===== config.mk =====
export PLATFORM = ihp-sg13g2
export DESIGN_NAME = tt_uart_rx_fifo
export DESIGN_NICKNAME = d
export VERILOG_FILES = /design/src/rtl/tt_uart_rx_fifo.sv
export SDC_FILE = /design/constraint.sdc
export NUM_CORES = 1
export LEC_CHECK = 0
export ABC_AREA = 1
export BUFFER_PORTS_ARGS = -buffer_cell sg13g2_buf_2
export CELL_PAD_IN_SITES_DETAIL_PLACEMENT = 0
export CELL_PAD_IN_SITES_GLOBAL_PLACEMENT = 1
export CORE_UTILIZATION = 48
export DETAILED_ROUTE_END_ITERATION = 12
export PLACE_DENSITY_LB_ADDON = 0.1
export SYNTH_ARGS = -nofsm -noshare
export SYNTH_HDL_FRONTEND = slang
export SYNTH_SLANG_ARGS = --single-unit

===== constraint.sdc =====
create_clock -name clk -period 1.5 [get_ports clk]
set_input_delay 0 -clock clk [delete_from_list [all_inputs] [get_ports clk]]
set_output_delay 0 -clock clk [all_outputs]
set_load 0.01 [all_outputs]

===== src/rtl/tt_uart_rx_fifo.sv =====
// Purpose : 8N1 UART receiver (optional even parity via TT_UART_RX_PARITY_EN) feeding a 4-entry FWFT byte FIFO.
// Latency : a good byte is visible on rd_data/rd_valid the cycle after its stop-bit sample.
// Backpres: none on rx; a byte arriving while full with no same-cycle pop is dropped and flags overrun.
module tt_uart_rx_fifo #(
  parameter int CLKS_PER_BIT = 16,
  parameter int FIFO_DEPTH   = 4
) (
  input  logic       clk,
  input  logic       rst,
  input  logic       rx,
  input  logic       rd_en,
  input  logic       clr_err,
  output logic [7:0] rd_data,
  output logic       rd_valid,
  output logic [2:0] fifo_count,
  output logic       frame_err,
  output logic       overrun,
  output logic       parity_err
);

  localparam int CW = $clog2(CLKS_PER_BIT);
  localparam logic [CW-1:0] BIT_LAST  = CW'(CLKS_PER_BIT - 1);
  localparam logic [CW-1:0] HALF_LAST = CW'(CLKS_PER_BIT / 2 - 1);

`ifdef TT_UART_RX_PARITY_EN
  typedef enum logic [2:0] {IDLE, START, DATA, PARITY, STOP} state_t;
`else
  typedef enum logic [1:0] {IDLE, START, DATA, STOP} state_t;
`endif

  state_t        state, state_nxt;
  logic [CW-1:0] cnt, cnt_nxt;
  logic [2:0]    bit_idx, bit_nxt;
  logic [7:0]    shift, shift_nxt;
  logic          push, frame_set;
  logic          rx_meta, rx_sync, rx_prev;
  logic          fall;
`ifdef TT_UART_RX_PARITY_EN
  logic          par_bad, par_bad_nxt, par_set;
`endif

  logic [7:0]    mem [FIFO_DEPTH];
  logic [1:0]    wr_ptr, rd_ptr;
  logic          full, pop, wr_ok;

  // Two-flop synchronizer plus one history flop for falling-edge detection; idles high.
  always_ff @(posedge clk or posedge rst) begin
    if (rst) begin
      rx_meta <= 1'b1;
      rx_sync <= 1'b1;
      rx_prev <= 1'b1;
    end else begin
      rx_meta <= rx;
      rx_sync <= rx_meta;
      rx_prev <= rx_sync;
    end
  end

  assign fall = rx_prev & ~rx_sync;

  // Receiver state and bit-timing registers.
  always_ff @(posedge clk or posedge rst) begin
    if (rst) begin
      state   <= IDLE;
      cnt     <= '0;
      bit_idx <= '0;
      shift   <= '0;
`ifdef TT_UART_RX_PARITY_EN
      par_bad <= 1'b0;
`endif
    end else begin
      state   <= state_nxt;
      cnt     <= cnt_nxt;
      bit_idx <= bit_nxt;
      shift   <= shift_nxt;
`ifdef TT_UART_RX_PARITY_EN
      par_bad <= par_bad_nxt;
`endif
    end
  end

  // Next-state logic: start is re-checked at mid-bit, later bits sampled one bit period apart.
  always_comb begin
    state_nxt = state;
    cnt_nxt   = cnt + 1'b1;
    bit_nxt   = bit_idx;
    shift_nxt = shift;
    push      = 1'b0;
    frame_set = 1'b0;
`ifdef TT_UART_RX_PARITY_EN
    par_bad_nxt = par_bad;
    par_set     = 1'b0;
`endif
    case (state)
      IDLE: begin
        cnt_nxt = '0;
        bit_nxt = '0;
`ifdef TT_UART_RX_PARITY_EN
        par_bad_nxt = 1'b0;
`endif
        if (fall) state_nxt = START;
      end
      START: begin
        if (cnt == HALF_LAST) begin
          cnt_nxt   = '0;
          state_nxt = rx_sync ? IDLE : DATA;
        end
      end
      DATA: begin
        if (cnt == BIT_LAST) begin
          cnt_nxt   = '0;
          shift_nxt = {rx_sync, shift[7:1]};
          bit_nxt   = bit_idx + 1'b1;
          if (bit_idx == 3'd7) begin
`ifdef TT_UART_RX_PARITY_EN
            state_nxt = PARITY;
`else
            state_nxt = STOP;
`endif
          end
        end
      end
`ifdef TT_UART_RX_PARITY_EN
      PARITY: begin
        if (cnt == BIT_LAST) begin
          cnt_nxt   = '0;
          state_nxt = STOP;
          if (rx_sync != ^shift) begin
            par_bad_nxt = 1'b1;
            par_set     = 1'b1;
          end
        end
      end
`endif
      STOP: begin
        if (cnt == BIT_LAST) begin
          cnt_nxt   = '0;
          state_nxt = IDLE;
          if (!rx_sync) begin
            frame_set = 1'b1;
`ifdef TT_UART_RX_PARITY_EN
          end else if (!par_bad) begin
`else
          end else begin
`endif
            push = 1'b1;
          end
        end
      end
      default: state_nxt = IDLE;
    endcase
  end

  assign full     = (fifo_count == 3'd4);
  assign rd_valid = (fifo_count != 3'd0);
  assign pop      = rd_en & rd_valid;
  // When full, a same-cycle pop frees the head slot, which is exactly where wr_ptr points.
  assign wr_ok    = push & (~full | pop);
  assign rd_data  = mem[rd_ptr];

  // FIFO storage, pointers and occupancy.
  always_ff @(posedge clk or posedge rst) begin
    if (rst) begin
      for (int i = 0; i < FIFO_DEPTH; i++) mem[i] <= '0;
      wr_ptr     <= '0;
      rd_ptr     <= '0;
      fifo_count <= '0;
    end else begin
      if (wr_ok) begin
        mem[wr_ptr] <= shift;
        wr_ptr      <= wr_ptr + 1'b1;
      end
      if (pop) rd_ptr <= rd_ptr + 1'b1;
      case ({wr_ok, pop})
        2'b10:   fifo_count <= fifo_count + 1'b1;
        2'b01:   fifo_count <= fifo_count - 1'b1;
        default: fifo_count <= fifo_count;
      endcase
    end
  end

  // Sticky error flags; a new error in the clearing cycle keeps its flag set.
  always_ff @(posedge clk or posedge rst) begin
    if (rst) begin
      frame_err <= 1'b0;
      overrun   <= 1'b0;
    end else begin
      frame_err <= frame_set | (frame_err & ~clr_err);
      overrun   <= (push & full & ~pop) | (overrun & ~clr_err);
    end
  end

`ifdef TT_UART_RX_PARITY_EN
  // Sticky parity flag, same clear/set priority as the other flags.
  always_ff @(posedge clk or posedge rst) begin
    if (rst) parity_err <= 1'b0;
    else     parity_err <= par_set | (parity_err & ~clr_err);
  end
`else
  assign parity_err = 1'b0;
`endif

endmodule


# ---- After elaboration in Yosys (flattened, before gate mapping)
# Index checks and enable logic that the tools add are counted.
dict set report word_totals {
  reg_bits 61
  latchBits 0
  ramBits 0
  rom_bits 0
  out_inout_bits 15
  wordCells 89
  mem_count 0
}
dict set report classes {
  addsub 6
  multipliers 0
  n_div 0
  order_cmp 3
  n_eq_ne 14
  n_shift 0
  mux 25
  n_bitwise 16
  n_reduce_logical 9
}
# operator count
set op_table {}
lappend op_table {{bitwise mux 32 bit} 1}
lappend op_table {{2-to-1 mux 8 bit} 3}
lappend op_table {{binary-select mux 8 bit (select 2 bit)} 1}
lappend op_table {{demux 8 bit (select 2 bit)} 1}
lappend op_table {{2-to-1 mux 2 bit} 6}
lappend op_table {{case mux 3 bit (2 select lines)} 2}
lappend op_table {{case mux 4 bit (3 select lines)} 1}
lappend op_table {{!= test 2 bit, second input constant} 5}
lappend op_table {{2-to-1 mux 4 bit} 2}
lappend op_table {{case mux 2 bit (4 select lines)} 1}
lappend op_table {{AND 1 bit} 7}
lappend op_table {{adder 3 x 1 -> 3 bit, second input constant} 2}
lappend op_table {{== test 2 bit, second input constant} 3}
lappend op_table {{== test 3 bit, second input constant} 2}
lappend op_table {{>= comparator 3 bit, second input constant} 2}
lappend op_table {{2-to-1 mux 1 bit} 6}
lappend op_table {{NOT 2 -> 3 bit} 2}
lappend op_table {{AND reduction 5 bit} 1}
lappend op_table {{adder 2 x 1 -> 2 bit, second input constant} 2}
lappend op_table {{adder 4 x 1 -> 4 bit, second input constant} 1}
lappend op_table {{== test 2 x 1 -> 1 bit, second input constant} 2}
lappend op_table {{== test 4 x 3 -> 1 bit, second input constant} 1}
lappend op_table {{== test 4 bit, second input constant} 1}
lappend op_table {{NOT 1 bit} 4}
lappend op_table {{10 further kinds} 14}

# ---- Logic depth before layout (Yosys ltp)
# Gate-level depths: netlist (run 1).
dict set report logic_depth {
  ltp_word 6
  ltp_mapped 10
  depth_no_buf 8
}

# ---- Worst setup path after synthesis (run 1)
# Ideal clock, no wire load.
dict set report synth_path {
  path_type {reg-to-reg}
  from {register cnt[0]}
  to {register mem[15] (netlist name)}
  setup_time_ns 0.120
  t_arrival_ns 0.983
  slack_ns 0.397
  path_stages_with_launch 9
  path_buffers 2
  synth_period_minus_slack_ns 1.103
  cell_sequence {dfrbpq_1 nand2_2 nor3_2 nand3_1 buf_4 nor3_2 buf_8 nor2_2 a21oi_2}
}
dict set report synth_between {
  elab_chain_len 4
}
# element line_no
set synth_rtl {}
lappend synth_rtl {{start: declaration} 32} ;# logic [CW-1:0] cnt, cnt_nxt;
lappend synth_rtl {{start signal: assignment} 73} ;# cnt <= cnt_nxt;
lappend synth_rtl {{== test 4 bit} 136} ;# if (cnt == BIT_LAST) begin
lappend synth_rtl {{2-to-1 mux 1 bit} 136}
lappend synth_rtl {{2-to-1 mux 1 bit} 94} ;# case (state)
lappend synth_rtl {{AND 1 bit} 158} ;# assign wr_ok = push & (~full | pop);
lappend synth_rtl {{end signal: indexed assignment} 170} ;# mem[wr_ptr] <= shift;
lappend synth_rtl {{end: declaration} 42} ;# logic [7:0] mem [FIFO_DEPTH];
# No other way between the ends.
# A chain may end at the register's enable or synchronous reset.

# ---- Final worst setup path (run 1)
dict set report layout_path {
  from {register state[0]}
  to {register mem[9] (netlist name)}
}
dict set report layout_between {
  elab_chain_len 3
}
# element line_no
set layout_rtl {}
lappend layout_rtl {{start: declaration} 31} ;# state_t state, state_nxt;
lappend layout_rtl {{start signal: assignment} 72} ;# state <= state_nxt;
lappend layout_rtl {{== test 2 bit} 94}
lappend layout_rtl {{2-to-1 mux 1 bit} 94}
lappend layout_rtl {{AND 1 bit} 158}
# No other way between the ends.

==> flow_metrics.env, run 1 <==
export IMPL_final_common_cell="dfrbpq_1"
export IMPL_die_w_um=137
export IMPL_worstSetupPathType="flip-flop to flip-flop"
export IMPL_ant_nets=0
export IMPL_power_per_cell_area_nw_per_um2=913
export IMPL_layout_min_cycle_time_ps=1350
export IMPL_grt_pass1_wl_um=13900
export IMPL_coreArea_um2=9950
export IMPL_finalCritPeriodShare=0.898
export IMPL_power_leakage_nw=296
export IMPL_vias_per_cell=6.12
export IMPL_drc=0
export IMPL_clk_latency_ps=330
export IMPL_die_area_um2=18700
export IMPL_syn2layout_area_growth_pct=14.4
export IMPL_num_nets_final=353
export IMPL_start_kind="flip-flop"
export IMPL_cp_arrival_ps=1550
export IMPL_yosys_area_top_type_share=0.602
export IMPL_antenna_found_initial=0
export IMPL_min_path_cells=3
export IMPL_fmax_mhz=743
export IMPL_path_cells="inv_1 > nor3_1 > nand3_1 > nor3_2 > buf_1 > nor2_1 > a21oi_1"
export IMPL_place_gp_congestion=0.454
export IMPL_initial_core_util=0.499
export IMPL_vdd_drop_max_v=0.0123
export IMPL_drive_above_1_share=0.146
export IMPL_fin_tns_setup_ps=0
export IMPL_postSynthAreaPerCell_um2=17.2
export IMPL_cp_num_buf_inv=2
export IMPL_reg2reg_slack_ps=150
export IMPL_cp_top_family="simple AND/OR/NAND/NOR gates"
export IMPL_htreeDepth=4
export IMPL_clkSinkCount=61
export IMPL_wire_per_inst_um=23.7
export IMPL_grt_overflow_total=0
export IMPL_final_setup_skew_ps=5.61
export IMPL_well_tap_count=0
export IMPL_crit_fanout=8
export IMPL_hold_path_class="input port to flip-flop"
export IMPL_syn_area_um2=4970
export IMPL_status="finished with violations"
export IMPL_cts_buffers=17
export IMPL_ys_seq_area_frac=0.602
export IMPL_cp_num_cells=7
export IMPL_first_pass_iters=4
export IMPL_synth_nets=294
export IMPL_grt_pass1_vias=2336
export IMPL_max_cap_viol_count=0
export IMPL_worstPathRequired_ps=1700
export IMPL_synth_distinct_cells=22
export IMPL_grt_max_degree=17
export IMPL_first_iter_violations=76
export IMPL_max_stage_delay_ps=240
export IMPL_antenna_cells=0
export IMPL_cts_tree="done"
export IMPL_slew_violations=0
export IMPL_grtUsageTotal=0.0688
export IMPL_worstSetupEndpointType="flip-flop"
export IMPL_final_cell_mix="dfrbpq_1, nand2_1, a21oi_1, o21ai_1, inv_1"
export IMPL_path_clk_slew_ps=30
export IMPL_cts_root_buf="buf_4"
export IMPL_io_buffer_count=18
export IMPL_dp_hpwl_um=6040
export IMPL_rows=26
export IMPL_worst_pin_slew_ps=274
export IMPL_relSlewSlack=0.891
export IMPL_setup_violations=0
export IMPL_io_pins=20
export IMPL_r2r_cells=7
export IMPL_dieHeight_um=137
export IMPL_syn_instance_count=289
export IMPL_yosys_warnings=1
export IMPL_hold_viol=0
export IMPL_ys_ff_latch=61
export IMPL_rsz0062_at_grt="false"
export IMPL_slowest_stage="nand3_1"
export IMPL_synth_area_leaders="dfrbpq_1, nand2_1, a21oi_1"
export IMPL_cts_buffer_depth=2
export IMPL_drv_fanout=1
export IMPL_synth_top_cell_by_area="dfrbpq_1"
export IMPL_wirelength_um=8260
export IMPL_cts_setup_buffers=0
export IMPL_total_power_w=0.00519
export IMPL_violations="max-fanout violations"
export IMPL_num_vias=2135
==> where the power goes <==
group | internal, W | switching (W)
logic | 0.000407 | 0.000647
clock network | 0.000807 | 0.000447
registers | 0.00271 | 0.000167
total | 0.00393 | 0.00126
==> per-layer routing <==
metal,wire length (um),track usage,vias up
Metal1,-,-,1123
Metal2,4170,0.156,1004
Metal3,4080,0.122,8
Metal4,18,0,0
Metal5,0,0,-
==> worst paths after layout <==
check,start,end
worst min register to register,rx_meta$_DFF_PP1_,rx_sync$_DFF_PP1_
worst max-delay path,state[0]$_DFFE_PP0P_,mem[9]$_DFFE_PP0P_
worst max register to register,state[0]$_DFFE_PP0P_,mem[9]$_DFFE_PP0P_
worst min-delay path,rx,rx_meta$_DFF_PP1_
max in group asynchronous,rst,mem[12]$_DFFE_PP0P_
min in group asynchronous,rst,mem[5]$_DFFE_PP0P_
==> cells in the mapped netlist <==
master    instances
dfrbpq_1         61
nand2_1          51
a21oi_1          37
o21ai_1          31
inv_1            27
nor2_1           25
a22oi_1           8
xnor2_1           7
buf_1             6
a21oi_2           4
nand3_1           4
nor2_2            4
nor3_1            4
buf_4             3
nand2_2           3
nand2b_1          3
nor2b_1           3
nor3_2            3
buf_8             2
nand4_1           1
nor2b_2           1
tielo             1
==> through the flow <==
stage	instances	hold WS [ps]	util	area [um^2]	setup WS, ps
3_5_place_dp	325	112	0.523	5210	172
2_1_floorplan	289	50.8	-	4970	222
3_3_place_gp	325	112	0.523	5210	225
5_1_grt	349	133	0.571	5680	1.16
6_report	349	149	0.571	5680	154
4_1_cts	349	134	0.571	5680	160
==> state kept, by name, summed over array words and instances (netlist names), 2 cells and up <==
register and flops:
mem 32, shift 8, cnt 4, bit_idx 3, fifo_count 3, rd_ptr 2
state 2, wr_ptr 2
==> cells by family after synthesis <==
logic type	Yosys count	share of synthesized area
AND/OR/NAND/NOR	102	0.167
other	1	0.00146
XOR/XNOR	7	0.0205
buffers and inverters	38	0.0566
flip-flops	61	0.602
AO/OA/AOI/OAI	80	0.153
==> worst register-to-register path, delay by kind of cell, from the launching register on <==
kind / cells / stage delay (ps)
AO/OA/AOI/OAI: 1 / 60
flip-flops: 1 / 230
AND/OR/NAND/NOR: 4 / 630
buffers and inverters: 2 / 300
==> final cells by class <==
class / instances / area [um^2]
fillers: 554 / 4270
flip-flops and latches: 61 / 2990
multi-input cells: 189 / 1690
repair buffers: 51 / 441
clock buffers: 17 / 392
inverters: 27 / 147
clock inverters: 3 / 16.3
tie cells: 1 / 7.26
==> repair_timing <==
item / CTS / global route
hold buffers: 4 / 0
endpoints found under the hold margin: 8 / 0
resized for setup: 0 / 0
Power figures use the tool's default switching activity.
==> run 2: changes to the inputs <==
--- a/config.mk
+++ b/config.mk
@@ -5,13 +5,13 @@
 export SDC_FILE = /design/constraint.sdc
 export NUM_CORES = 1
 export LEC_CHECK = 0
-export ABC_AREA = 1
 export BUFFER_PORTS_ARGS = -buffer_cell sg13g2_buf_2
 export CELL_PAD_IN_SITES_DETAIL_PLACEMENT = 0
 export CELL_PAD_IN_SITES_GLOBAL_PLACEMENT = 1
-export CORE_UTILIZATION = 48
+export CORE_UTILIZATION = 50
 export DETAILED_ROUTE_END_ITERATION = 12
 export PLACE_DENSITY_LB_ADDON = 0.1
+export SLEW_MARGIN = 20
 export SYNTH_ARGS = -nofsm -noshare
 export SYNTH_HDL_FRONTEND = slang
 export SYNTH_SLANG_ARGS = --single-unit
==> run 2 against run 1 <==
Effect of this change: the flow still finishes with violations (max-fanout violations); via count fell by 15%; sequential share of layout area decreased by 0.79 points; largest power group unchanged; fmax grew 4.0%; sequential power is 11% lower; critical endpoint is now mem[30]$_DFFE_PP0P_.
==> flow_metrics.env, run 2 <==
export IMPL_io_buffer_count=18
export IMPL_relSlewSlack=0.865
export IMPL_wl_metal2_um=4260
export IMPL_syn_area_um2=5070
export IMPL_dp_hpwl_um=5450
export IMPL_die_area_um2=18400
export IMPL_yosys_warnings=1
export IMPL_largest_reg_flops=32
export IMPL_postSynthAreaPerCell_um2=23.3
export IMPL_drc=0
export IMPL_total_power_w=0.00442
export IMPL_clk_latency_ps=330
export IMPL_first_iter_violations=128
export IMPL_first_pass_iters=4
export IMPL_antenna_found_initial=0
export IMPL_num_nets_final=276
export IMPL_largest_register="mem"
export IMPL_ant_nets=0
export IMPL_clkSinkCount=61
export IMPL_htreeDepth=4
export IMPL_well_tap_count=0
export IMPL_die_w_um=136
export IMPL_worstPathRequired_ps=1710
export IMPL_grt_pass1_vias=1928
export IMPL_crit_fanout=8
export IMPL_syn2layout_area_growth_pct=13.7
export IMPL_drv_fanout=1
export IMPL_drive_above_1_share=0.147
export IMPL_rows=26
export IMPL_hold_viol=0
export IMPL_holdBufCountCts=3
export IMPL_synth_main_ff_cell="dfrbpq_1"
export IMPL_max_cap_viol_count=0
export IMPL_final_cell_mix="dfrbpq_1, mux2_1, buf_1, buf_2, buf_8"
export IMPL_num_vias=1809
export IMPL_synth_top_cell_by_area="dfrbpq_1"
export IMPL_synth_area_leaders="dfrbpq_1, mux2_1, mux4_1"
export IMPL_start_kind="flip-flop"
export IMPL_antenna_cells=0
export IMPL_detailedPlace_worstSlack_ps=205
export IMPL_rsz0062_at_grt="false"
export IMPL_violations="max-fanout violations"
export IMPL_worstSetupPathType="flip-flop to flip-flop"
export IMPL_worst_pin_slew_ps=338
export IMPL_slew_violations=0
export IMPL_power_leakage_nw=293
export IMPL_wire_per_inst_um=28.1
export IMPL_ys_seq_area_frac=0.589
export IMPL_coreArea_um2=9860
export IMPL_syn_instance_count=218
export IMPL_largestRegisters="mem: 32 flops, shift: 8 flops, cnt: 4 flops"
export IMPL_fmax_mhz=772
export IMPL_setup_ws_ps=205
export IMPL_final_core_util=0.585
export IMPL_finalCritPeriodShare=0.863
export IMPL_yosys_area_top_type_share=0.589
export IMPL_hold_path_class="input port to asynchronous set/reset pin"
export IMPL_final_setup_skew_ps=1.48
export IMPL_metal3_length_um=3260
export IMPL_io_pins=20
export IMPL_vias_per_cell=6.65
export IMPL_synth_nets=223
export IMPL_wirelength_um=7630
export IMPL_fin_tns_setup_ps=0
export IMPL_cts_buffer_depth=2
export IMPL_synth_distinct_cells=30
export IMPL_cp_arrival_ps=1510
export IMPL_cts_buffers=17
export IMPL_grt_pass1_wl_um=12400
export IMPL_metal4WireLength_um=109
export IMPL_dieHeight_um=136
export IMPL_layout_min_cycle_time_ps=1300
export IMPL_ys_top_cells_by_count="dfrbpq_1, mux2_1, nor2_1"
export IMPL_cts_repair_resize_count=0
export IMPL_setup_violations=0
export IMPL_cts_setup_buffers=0
export IMPL_vdd_drop_max_v=0.00513
export IMPL_worstSetupEndpointType="flip-flop"
export IMPL_initial_core_util=0.515
export IMPL_status="finished with violations"
export IMPL_place_gp_congestion=0.470
export IMPL_grt_max_degree=17
export IMPL_cts_tree="done"
export IMPL_path_clk_slew_ps=30
export IMPL_ys_ff_latch=61
export IMPL_yosysMostFrequentCell="dfrbpq_1"
export IMPL_grtUsageTotal=0.0629
export IMPL_top_layer="Metal4"
export IMPL_final_common_cell="dfrbpq_1"
export IMPL_cts_root_buf="buf_4"
export IMPL_holdWs_ps=94.0
export IMPL_grt_overflow_total=0
export IMPL_power_per_cell_area_nw_per_um2=766
## run 2: changes by cell type after synthesis, moves of 11 or more
| cell | previous run | this run |
|---|---|---|
| a21oi_1 | 37 | 6 |
| inv_1 | 27 | 11 |
| mux2_1 | 0 | 42 |
| nand2_1 | 51 | 8 |
| nor2_1 | 25 | 14 |
| o21ai_1 | 31 | 11 |
## run 2: through the flow
step           area [um^2]  cells
2_1_floorplan         5070    218
3_3_place_gp          5310    249
3_5_place_dp          5310    249
4_1_cts               5770    272
5_1_grt               5770    272
6_report              5770    272
## run 2: cells by family after synthesis
family / after synthesis / share of synthesized area
other: 1 / 0.00143
DFF: 61 / 0.589
AOI/OAI and AO/OA: 20 / 0.0368
muxes: 50 / 0.210
and+or+nand+nor: 57 / 0.109
buffers and inverters: 21 / 0.0300
xor gates and xnor gates: 8 / 0.0229
## run 2: power by group
| part | internal [W] | switching, W |
|---|---|---|
| clock network | 0.000807 | 0.000448 |
| registers | 0.00240 | 0.000171 |
| logic | 0.000368 | 0.000223 |
| total | 0.00358 | 0.000843 |
## run 2: layout make-up
class                   count  area (um^2)
clock buffers              17          392
clock inverters             3         16.3
fillers                   483         4090
inverters                  11         59.9
multi-input cells         135         1930
flip-flops and latches     61         2990
tie cells                   1         7.26
repair buffers             44          381
## run 2: path summary, 6_finish.rpt
check                                           from              endpoint  slack [ps]  depth (start not counted)
setup / recovery           fifo_count[0]$_DFFE_PP0P_   mem[30]$_DFFE_PP0P_         200                          5
hold / removal                                   rst  shift[1]$_DFFE_PP0P_          90                          3
setup reg to reg           fifo_count[0]$_DFFE_PP0P_   mem[30]$_DFFE_PP0P_         200                          5
hold reg to reg                    rx_meta$_DFF_PP1_     rx_sync$_DFF_PP1_         200                          0
max in group asynchronous                        rst      cnt[0]$_DFF_PP0_        1080                          4
min in group clk                                  rx     rx_meta$_DFF_PP1_         140                          3
## run 2: critical path, cell delays in order (launching register included)
cell and delay, ps:
dfrbpq_1 190, buf_1 130, nand2b_1 130, nor3_1 250, or4_2 290, mux2_1 200
## run 2: routing by layer
metal | vias up | GRT usage
Metal1 | 945 | -
Metal3 | 24 | 0.0964
Metal5 | - | 0
Metal2 | 840 | 0.163
Metal4 | 0 | 0
